==> config.mk <==
export PLATFORM = asap7
export DESIGN_NAME = encoder_flat
export DESIGN_NICKNAME = d
export VERILOG_FILES = /design/src/rtl/encoder_if.sv /design/src/rtl/encoder.sv /design/src/flat_wrapper.sv
export SDC_FILE = /design/constraint.sdc
export NUM_CORES = 1
export LEC_CHECK = 0
export BUFFER_PORTS_ARGS = -buffer_cell BUFx4_ASAP7_75t_R
export CAP_MARGIN = 20
export CORE_ASPECT_RATIO = 0.7
export CORE_MARGIN = 3
export CORE_UTILIZATION = 55
export CORNER = BC
export DETAILED_ROUTE_END_ITERATION = 10
export PLACE_DENSITY = 0.86
export SLEW_MARGIN = 20
export SYNTH_ARGS = -nofsm -noshare
export SYNTH_HDL_FRONTEND = slang
export SYNTH_SLANG_ARGS = --single-unit
==> constraint.sdc <==
# times in ps, capacitances in fF
create_clock -name clock -period 200 [get_ports clock]
set_clock_uncertainty 5 [all_clocks]
set_input_delay 40 -clock clock [delete_from_list [all_inputs] [get_ports clock]]
set_output_delay 40 -clock clock [all_outputs]
set_load 5 [all_outputs]
==> src/rtl/encoder_if.sv <==
// Valid/ready word handshake plus LED line and status for the optical link encoder.
`ifndef FRAME_SIZE
`define FRAME_SIZE 8
`endif

interface encoder_if #(
    parameter int W = `FRAME_SIZE
);
    logic [W-1:0] data;
    logic         valid;
    logic         ready;
    logic         signal;
    logic         busy;
    logic         done;

    modport master (
        output data, valid,
        input  ready, signal, busy, done
    );

    modport slave (
        input  data, valid,
        output ready, signal, busy, done
    );
endinterface

==> src/rtl/encoder.sv <==
// Pulse-position encoder: start pulse, then one pulse per bit, LSB first.
// A bit's value is the length of the dark gap before its pulse.
`ifndef FRAME_SIZE
`define FRAME_SIZE 8
`endif
`ifndef INTERVAL_LOW
`define INTERVAL_LOW 4
`endif
`ifndef INTERVAL_HIGH
`define INTERVAL_HIGH 8
`endif

module encoder #(
    parameter int FRAME_SIZE    = `FRAME_SIZE,
    parameter int INTERVAL_LOW  = `INTERVAL_LOW,
    parameter int INTERVAL_HIGH = `INTERVAL_HIGH,
    parameter int GUARD         = 16
) (
    input  logic      clock,
    input  logic      reset,
    encoder_if.slave  bus
);
    localparam int CMAX = (INTERVAL_HIGH > GUARD) ? INTERVAL_HIGH : GUARD;
    localparam int CW   = $clog2(CMAX + 1);
    localparam int IW   = $clog2(FRAME_SIZE) + 1;

    localparam logic [CW-1:0] C_LO   = CW'(INTERVAL_LOW);
    localparam logic [CW-1:0] C_HI   = CW'(INTERVAL_HIGH);
    localparam logic [CW-1:0] C_GD   = CW'(GUARD);
    localparam logic [CW-1:0] C_ONE  = CW'(1);
    localparam logic [IW-1:0] I_LAST = IW'(FRAME_SIZE - 1);

    typedef enum logic [2:0] {
        S_IDLE,
        S_START,
        S_GAP,
        S_PULSE,
        S_GUARD
    } state_t;

    state_t                state_q, state_d;
    logic [FRAME_SIZE-1:0] shift_q, shift_d;
    logic [IW-1:0]         idx_q, idx_d;
    logic [CW-1:0]         cnt_q, cnt_d;
    logic                  signal_q, signal_d;
    logic                  ready_q, ready_d;
    logic                  busy_q, busy_d;
    logic                  done_q, done_d;

    always_comb begin
        state_d = state_q;
        shift_d = shift_q;
        idx_d   = idx_q;
        cnt_d   = cnt_q;
        unique case (state_q)
            S_IDLE: begin
                if (bus.valid && ready_q) begin
                    shift_d = bus.data;
                    idx_d   = '0;
                    state_d = S_START;
                end
            end
            S_START: begin
                cnt_d   = shift_q[0] ? C_HI : C_LO;
                state_d = S_GAP;
            end
            S_GAP: begin
                if (cnt_q == C_ONE) begin
                    state_d = S_PULSE;
                end else begin
                    cnt_d = cnt_q - C_ONE;
                end
            end
            S_PULSE: begin
                if (idx_q == I_LAST) begin
                    cnt_d   = C_GD;
                    state_d = S_GUARD;
                end else begin
                    shift_d = shift_q >> 1;
                    idx_d   = idx_q + IW'(1);
                    cnt_d   = shift_d[0] ? C_HI : C_LO;
                    state_d = S_GAP;
                end
            end
            S_GUARD: begin
                if (cnt_q == C_ONE) begin
                    state_d = S_IDLE;
                end else begin
                    cnt_d = cnt_q - C_ONE;
                end
            end
            default: state_d = S_IDLE;
        endcase

        // Outputs are registered from the next state so they line up with it.
        signal_d = (state_d == S_START) || (state_d == S_PULSE);
        done_d   = (state_d == S_PULSE) && (idx_d == I_LAST);
        ready_d  = (state_d == S_IDLE);
        busy_d   = (state_d != S_IDLE);
    end

    always_ff @(posedge clock or posedge reset) begin
        if (reset) begin
            state_q  <= S_IDLE;
            shift_q  <= '0;
            idx_q    <= '0;
            cnt_q    <= '0;
            signal_q <= 1'b0;
            ready_q  <= 1'b1;
            busy_q   <= 1'b0;
            done_q   <= 1'b0;
        end else begin
            state_q  <= state_d;
            shift_q  <= shift_d;
            idx_q    <= idx_d;
            cnt_q    <= cnt_d;
            signal_q <= signal_d;
            ready_q  <= ready_d;
            busy_q   <= busy_d;
            done_q   <= done_d;
        end
    end

    assign bus.signal = signal_q;
    assign bus.ready  = ready_q;
    assign bus.busy   = busy_q;
    assign bus.done   = done_q;
endmodule

==> src/flat_wrapper.sv <==
// flat-port wrapper written by rule: the top's interface ports become plain ports
module encoder_flat 
#(
    parameter int FRAME_SIZE    = `FRAME_SIZE,
    parameter int INTERVAL_LOW  = `INTERVAL_LOW,
    parameter int INTERVAL_HIGH = `INTERVAL_HIGH,
    parameter int GUARD         = 16
)
  (clock, reset, bus_data, bus_valid, bus_ready, bus_signal, bus_busy, bus_done);
  encoder_if #(.W((8))) bus_i ();
  input  logic clock;
  input  logic reset;
  input wire logic [$bits(bus_i.data)-1:0] bus_data;
  input wire logic [$bits(bus_i.valid)-1:0] bus_valid;
  output wire logic [$bits(bus_i.ready)-1:0] bus_ready;
  output wire logic [$bits(bus_i.signal)-1:0] bus_signal;
  output wire logic [$bits(bus_i.busy)-1:0] bus_busy;
  output wire logic [$bits(bus_i.done)-1:0] bus_done;
  assign bus_i.data = bus_data;
  assign bus_i.valid = bus_valid;
  assign bus_ready = bus_i.ready;
  assign bus_signal = bus_i.signal;
  assign bus_busy = bus_i.busy;
  assign bus_done = bus_i.done;
  encoder #(.FRAME_SIZE(FRAME_SIZE), .INTERVAL_LOW(INTERVAL_LOW), .INTERVAL_HIGH(INTERVAL_HIGH), .GUARD(GUARD)) u_core (.clock(clock), .reset(reset), .bus(bus_i));
endmodule
==> results.ini, run 1 <==
[outcome]
outcome=finished, final reports clean

[placement]
gp_congestion=0.5222
dp.cells=201
dp_hpwl_um=292.9
io_buffers=14
place_area_um2=22.26

[route]
wl_m2_um=128
drc=0
wl_per_cell_um=1.728
wl_um=356
final_antenna_net_count=0
num_vias=1361
wl_m3_um=165
first_pass_iters=4
wl_m4_um=38
viasPerCell=6.607
drt_iter0_drc=39

[synthesis]
ys_seq_elements=23
synth_comb_area_leader=simple AND/OR/NAND/NOR gates
synth_top_cell_area_share_pct=45.96
syn_inst=130
netlist_area_um2=18.97
synth_compound_area_share_pct=19.60
ys_types=31
synthAdderAreaFrac_pct=0
ys_warn_count=1
synth_xor_area_share_pct=2.537
synth_area_leader_cell=DFFASRHQNx1
yosys-top-cells-area=DFFASRHQNx1 (46%), NAND2x1 (6.0%), OA211x2 (5.5%)
syn_area_per_cell_um2=0.1459
seq_area_frac_synth_pct=45.96
yosys.area_share.simple_pct=21.98

[global_route]
grt_pass1_vias=1241
grt_overflow=0
grt_max_degree=14
grtUsageTotal_pct=3.079
grt_pass1_wl_um=579

[hold_path]
hold_class=in2async

[layout]
final_cells=206
diodes=0
final_cell_mix=DFFASRHQNx1 (23), TIEHIx1 (23), INVx1 (15), BUFx4 (14), NAND2x1 (13)
final_nets=184
stdcell_area_um2=22.86
drive_above_1_share_pct=29.07
syn_to_final_growth_pct=20.52
final.fill_count=162

[cts]
clock_latency_ps=37
cts.sinks=23
htreeDepth=1
clk_path_buf_depth=2
root_buffer=BUFx2
cts_made_buffers=3
hold_buffers=0
post-cts-setup-buffers=1
cts_tree=done
clk_pin_slew_ps=30
ctsResizeCount=0

[worst_setup_path]
worst-path-stages=5
critical-path-top-delay-family=simple AND/OR/NAND/NOR gates
crit_path_cell_trace=NAND2x2 > OR4x1 > OA211x2 > NOR2x1 > AND4x2
crit_type=reg2reg
critical_path_arrival_ps=215
reg2reg_depth=5
crit_path_top_delay_cell=DFFASRHQNx1
crit_buf_inv=0
start_kind=flop
slowest_delay_ps=62
required_ps=221
cp_max_fo=6
cp-end-kind=flop

[timing]
max_freq_mhz=5167
finalSetupViolations=0
relSlewSlack_pct=78.51
hold_ws_ps=13.43
period_share_pct=96.77
final_hold_viol_count=0
rsz0062_at_grt=no
setup_tns_ps=0
maxSlewViolCount=0
min_period_ps=193.5
tightest_slew_ps=68.76

[floorplan]
die-height_um=10.91
die-area_um2=142.1
core_area_um2=31.97
initial_core_util_pct=59.33
die_x_um=13.02
pin_count=15
num_rows=17

[pwr]
powerDensity_mw_per_mm2=10390
p_leak_nw=13.16
ir_worst_vdd_mv=3.786

[run]
cap_viol_max_count=0

-- cell usage after synthesis --
master	n
OR3x1	8
AND5x1	1
OAI21x1	2
AND4x1	4
INVx2	1
INVx3	1
NOR3x1	1
AOI21x1	7
NAND2x2	1
NAND2x1	13
NOR2x1	1
INVx1	15
TIEHIx1	1
AO221x1	1
BUFx2	4
AND2x2	4
OA211x2	9
AO32x1	2
OR4x1	3
AO21x1	6
AOI22x1	1
DFFASRHQNx1	23
BUFx6f	4
AND3x1	6
XOR2x2	1
AOI211x1	1
AND4x2	1
OR5x1	1
AO22x1	3
XNOR2x2	2
BUFx3	2
-- per-layer routing --
layer / vias up / global-route usage, % / part of all wire, %
M1: 511 / - / -
M2: 731 / 6.940 / 36
M3: 104 / 5.635 / 46
M4: 15 / 1.193 / 11
M5: 0 / 1.292 / 6.5
M6: 0 / 0 / 0
M7: - / 0 / 0
-- worst paths after layout --
kind                                               start                             to  slack [ps]
hold reg to reg            u_core.shift_q[6]$_DFFE_PP0P_  u_core.shift_q[6]$_DFFE_PP0P_          35
hold / removal                                     reset    u_core.cnt_q[0]$_DFFE_PP0P_          13
setup reg to reg             u_core.state_q[1]$_DFF_PP0_      u_core.bus.done$_DFF_PP0_           6
max in group asynchronous                          reset  u_core.shift_q[4]$_DFFE_PP0P_         126
setup / recovery             u_core.state_q[1]$_DFF_PP0_      u_core.bus.done$_DFF_PP0_           6
min in group clock                           bus_data[7]  u_core.shift_q[7]$_DFFE_PP0P_          15
-- report_power, final --
part / switching, mW / leakage [nW] / internal, mW
Combinational: 0.0100 / 10.3 / 0.00780
Sequential: 0 / 2.54 / 0.112
Clock: 0.0536 / 0.359 / 0.0544
Total: 0.0636 / 13.2 / 0.174
-- logic make-up after synthesis --
kind of cell,Yosys count
xor gates and xnor gates,3
buffers and inverters,27
other,1
and+or+nand+nor,44
DFF,23
AOI/OAI and AO/OA,32
-- final cells by class --
type | count | area [µm²] | share of cell area [%]
Sequential cell | 23 | 8.719 | 38.14
Multi-Input combinational cell | 79 | 8.369 | 36.61
Timing Repair Buffer | 26 | 2.537 | 11.10
Tie cell | 23 | 1.006 | 4.401
Tap cell | 34 | 0.9914 | 4.337
Inverter | 17 | 0.7873 | 3.444
Clock buffer | 4 | 0.4520 | 1.977
-- flip-flops by register name (all words and copies together) (netlist names) --
signal and flops:
u_core.bus.ready 1, u_core.cnt_q 5, u_core.state_q 2, u_core.bus.signal 1, u_core.bus.done 1, u_core.bus.busy 1
u_core.idx_q 4, u_core.shift_q 8
-- metrics by stage --
step	utilization (%)	total power [mW]	setup WS, ps
finish	71.50	0.2375	6.462
floorplan	-	0.1241	8.100
detailed placement	69.63	0.1329	3.860
global placement	69.63	0.1328	9.569
global route	71.50	0.2432	3.306
CTS	71.50	0.2373	7.808
-- worst register-to-register path, delay by kind of cell, from the launching register on --
family	cells	stage delay, ps
simple gates	4	82
flops	1	62
compound gates	1	34
No activity file was read; power rests on OpenSTA's default activity.
==> run 2, diff against run 1 <==
--- a/config.mk
+++ b/config.mk
@@ -5,6 +5,7 @@
 export SDC_FILE = /design/constraint.sdc
 export NUM_CORES = 1
 export LEC_CHECK = 0
+export ABC_AREA = 1
 export BUFFER_PORTS_ARGS = -buffer_cell BUFx4_ASAP7_75t_R
 export CAP_MARGIN = 20
 export CORE_ASPECT_RATIO = 0.7
@@ -12,7 +13,7 @@
 export CORE_UTILIZATION = 55
 export CORNER = BC
 export DETAILED_ROUTE_END_ITERATION = 10
-export PLACE_DENSITY = 0.86
+export PLACE_DENSITY = 0.85
 export SLEW_MARGIN = 20
 export SYNTH_ARGS = -nofsm -noshare
 export SYNTH_HDL_FRONTEND = slang
==> run 2 against run 1 <==
Register-to-register slack improved by 3 ps. Total power rose to 4.0 times the previous value. Critical endpoint is now u_core.cnt_q[3]$_DFFE_PP0P_. Non-clock buffer count rose by 5. Worst hold slack got worse by 0.87 ps. Synthesized area rose by 12%. Combinational power rose to 30 times the previous value. Synthesized cell count rose by 21%. First-iteration DRC count fell by 44%.
==> results.ini, run 2 <==
[synthesis]
synth.most_common_cell=NOR2x1
ys_warn_count=1  ; unchanged
ys_types=25  ; -19%
async_reset_ff_share_pct=100.0  ; unchanged
yosys-top-cells-area=DFFASRHQNx1 (41%), NOR2x1 (12%), OAI21x1 (4.9%)
ys_seq_elements=23  ; unchanged
synth_top_cell_area_share_pct=41.04  ; -4.9 points
syn_area_per_cell_um2=0.1353  ; -7.3%
netlist_area_um2=21.24  ; +12%
synth_area_leader_cell=DFFASRHQNx1
seq_area_frac_synth_pct=41.04  ; -4.9 points
syn_inst=157  ; +21%
ys_top_cells_by_count=NOR2x1 (28), DFFASRHQNx1 (23), INVx1 (23)
synthFlopType=DFFASRHQNx1

[route]
wl_m4_um=43  ; +13%
drt_iter0_drc=22  ; -44%
drc=0  ; unchanged
wl_um=376  ; +5.6%
wl_m3_um=170  ; +3.0%
first_pass_iters=4  ; unchanged
num_vias=1409  ; +3.5%
wl_per_cell_um=1.541  ; -11%
final_antenna_net_count=0  ; unchanged
viasPerCell=5.775  ; -13%
wl_m2_um=138  ; +7.8%

[pwr]
p_leak_nw=13.69  ; +4.0%
p_comb_share_pct=56.4  ; +49 points
p_switching_uw=379.5  ; +500%
clkPwrFrac_pct=11.4  ; -34 points
power.share.switching_pct=40.33  ; +14 points
seq_power_share_pct=32.3  ; -15 points
ir_worst_vdd_mv=8.445  ; +120%
powerDensity_mw_per_mm2=36260  ; +250%
intPower_uw=561.4  ; +220%

[placement]
place_area_um2=25.41  ; +14%
dp_hpwl_um=319.4  ; +9.0%
dp.cells=239  ; +19%
io_buffers=14  ; unchanged
gp_congestion=0.5483  ; +5.0%
pre_cts_ws_ps=9.849  ; +5.989 ps

[worst_setup_path]
r2r_slack_ps=9  ; +3 ps
critical_path_arrival_ps=209  ; -6 ps
r2r_start=u_core.state_q[2]$_DFF_PP0_
start_kind=flop
crit_type=reg2reg
cp-end-kind=flop
rr_endpoint=u_core.cnt_q[3]$_DFFE_PP0P_
required_ps=218  ; -3 ps
reg2reg_depth=6  ; +1
cp_max_fo=8  ; +2

[global_route]
grt_max_degree=18  ; +4
grt_pass1_vias=1382  ; +11%
grt_pass1_wl_um=638  ; +10%
grtUsageTotal_pct=3.211  ; +0.13 points
grt_overflow=0  ; unchanged

[layout]
largest_registers=u_core.shift_q (8), u_core.cnt_q (5), u_core.idx_q (4)
stdcell_area_um2=25.95  ; +14%
final.fill_count=175  ; +8.0%
drive_above_1_share_pct=29.81  ; +0.74 points
seq_area_um2=8.719  ; unchanged
final_common_cell=NOR2x1
final_cells=244  ; +18%
final_nets=220  ; +20%
largest_register_ffs=8  ; unchanged
diodes=0  ; unchanged
final_cell_mix=NOR2x1 (28), INVx1 (23), DFFASRHQNx1 (23), TIEHIx1 (23), BUFx3 (17)
syn_to_final_growth_pct=22.17
largest-register=u_core.shift_q
multi_input_area_um2=10.67  ; +28%

[timing]
maxSlewViolCount=0  ; unchanged
min_period_ps=191.0  ; -2.503 ps
final_hold_viol_count=0  ; unchanged
period_share_pct=95.52  ; -1.3 points
fin_ws_ps=8.965  ; +2.503 ps
tightest_slew_ps=66.32  ; -2.441 ps
relSlewSlack_pct=79.27  ; +0.76 points
rsz0062_at_grt=no
max_freq_mhz=5235  ; +1.3%
hold_ws_ps=12.57  ; -0.8688 ps
setup_tns_ps=0  ; unchanged
finalSetupViolations=0  ; unchanged

[cts]
htreeDepth=1  ; unchanged
cts.sinks=23  ; unchanged
clk_path_buf_depth=2  ; unchanged
root_buffer=BUFx2
cts_made_buffers=3  ; unchanged
clk_pin_slew_ps=30  ; about the same
ctsResizeCount=0  ; unchanged
clock_latency_ps=37  ; about the same
cts_tree=done

[floorplan]
die_x_um=13.43  ; +3.1%
core_area_um2=35.95  ; +12%
die-height_um=11.20  ; +2.6%
pin_count=15  ; unchanged
die-area_um2=150.4  ; +5.9%
initial_core_util_pct=59.08  ; -0.24 points
num_rows=18  ; +1

[outcome]
outcome=finished, final reports clean

[run]
cap_viol_max_count=0  ; unchanged

[hold_path]
hold_class=in2async

[run 2: repair_timing]
action / 4_1_cts / 5_1_grt
endpoints found under the setup margin: 0 / 3
setup buffers: 0 / 1
hold buffers: 0 / 0
[run 2: stage by stage]
stage / util [%] / power (mW)
2_1_floorplan: - / 0.7463
3_3_place_gp: 70.68 / 0.8216
3_5_place_dp: 70.68 / 0.8357
4_1_cts: 71.94 / 0.9405
5_1_grt: 72.18 / 0.9730
6_report: 72.18 / 0.9410
[run 2: routing by layer]
metal  share of wire (%)  up-vias  global-route usage, %
M1                     -      565                      -
M2                    37      763                  6.758
M3                    45       69                  5.801
M4                    11       12                  2.054
M5                   6.1        0                  1.141
M6                     0        0                      0
M7                     0        -                      0
[run 2: how the worst max path moves through the flow]
stage,start,to,slack (ps),cells after the start
5_1_grt,u_core.state_q[2]$_DFF_PP0_,u_core.cnt_q[3]$_DFFE_PP0P_,0.4,6
4_1_cts,u_core.bus.signal$_DFF_PP0_,u_core.cnt_q[2]$_DFFE_PP0P_,4,7
3_5_place_dp,u_core.bus.signal$_DFF_PP0_,u_core.cnt_q[2]$_DFFE_PP0P_,10,7
3_3_place_gp,u_core.bus.signal$_DFF_PP0_,u_core.cnt_q[2]$_DFFE_PP0P_,15,7
2_1_floorplan,u_core.state_q[1]$_DFF_PP0_,u_core.shift_q[1]$_DFFE_PP0P_,0.1,9
6_report,u_core.state_q[2]$_DFF_PP0_,u_core.cnt_q[3]$_DFFE_PP0P_,9,6
[run 2: kinds of logic (layout without fill, tap and decap cells)]
logic type / Yosys count / count (layout) / share of synthesized area [%]
buffers and inverters: 31 / 60 / 8.511
other: 1 / 23 / 0.2059
AO/OA/AOI/OAI: 36 / 36 / 17.57
flip-flops: 23 / 23 / 41.04
AND/OR/NAND/NOR: 62 / 62 / 29.65
XOR/XNOR: 4 / 4 / 3.020
[run 2: worst max-delay path, cell delays in order, from the launching register on]
cell	delay [ps]
DFFASRHQNx1	51
BUFx3	22
AND3x1	24
NOR2x1	12
OAI21x1	33
NOR2x1	16
AOI21x1	12
[run 2: power groups by stage]
stage / clock network, mW / registers, mW / logic, mW
after floorplan: 0 / 0.308 / 0.438
after global placement: 0 / 0.308 / 0.514
after detailed placement: 0 / 0.309 / 0.526
after CTS: 0.108 / 0.305 / 0.528
after global routing: 0.112 / 0.308 / 0.553
final: 0.107 / 0.303 / 0.530
[run 2: layout make-up]
class | count | area share [%]
well taps | 36 | 4.045
repair buffers | 31 | 11.24
inverters | 25 | 4.382
multi-input cells | 102 | 41.12
clock buffers | 4 | 1.742
tie cells | 23 | 3.876
flip-flops and latches | 23 | 33.60
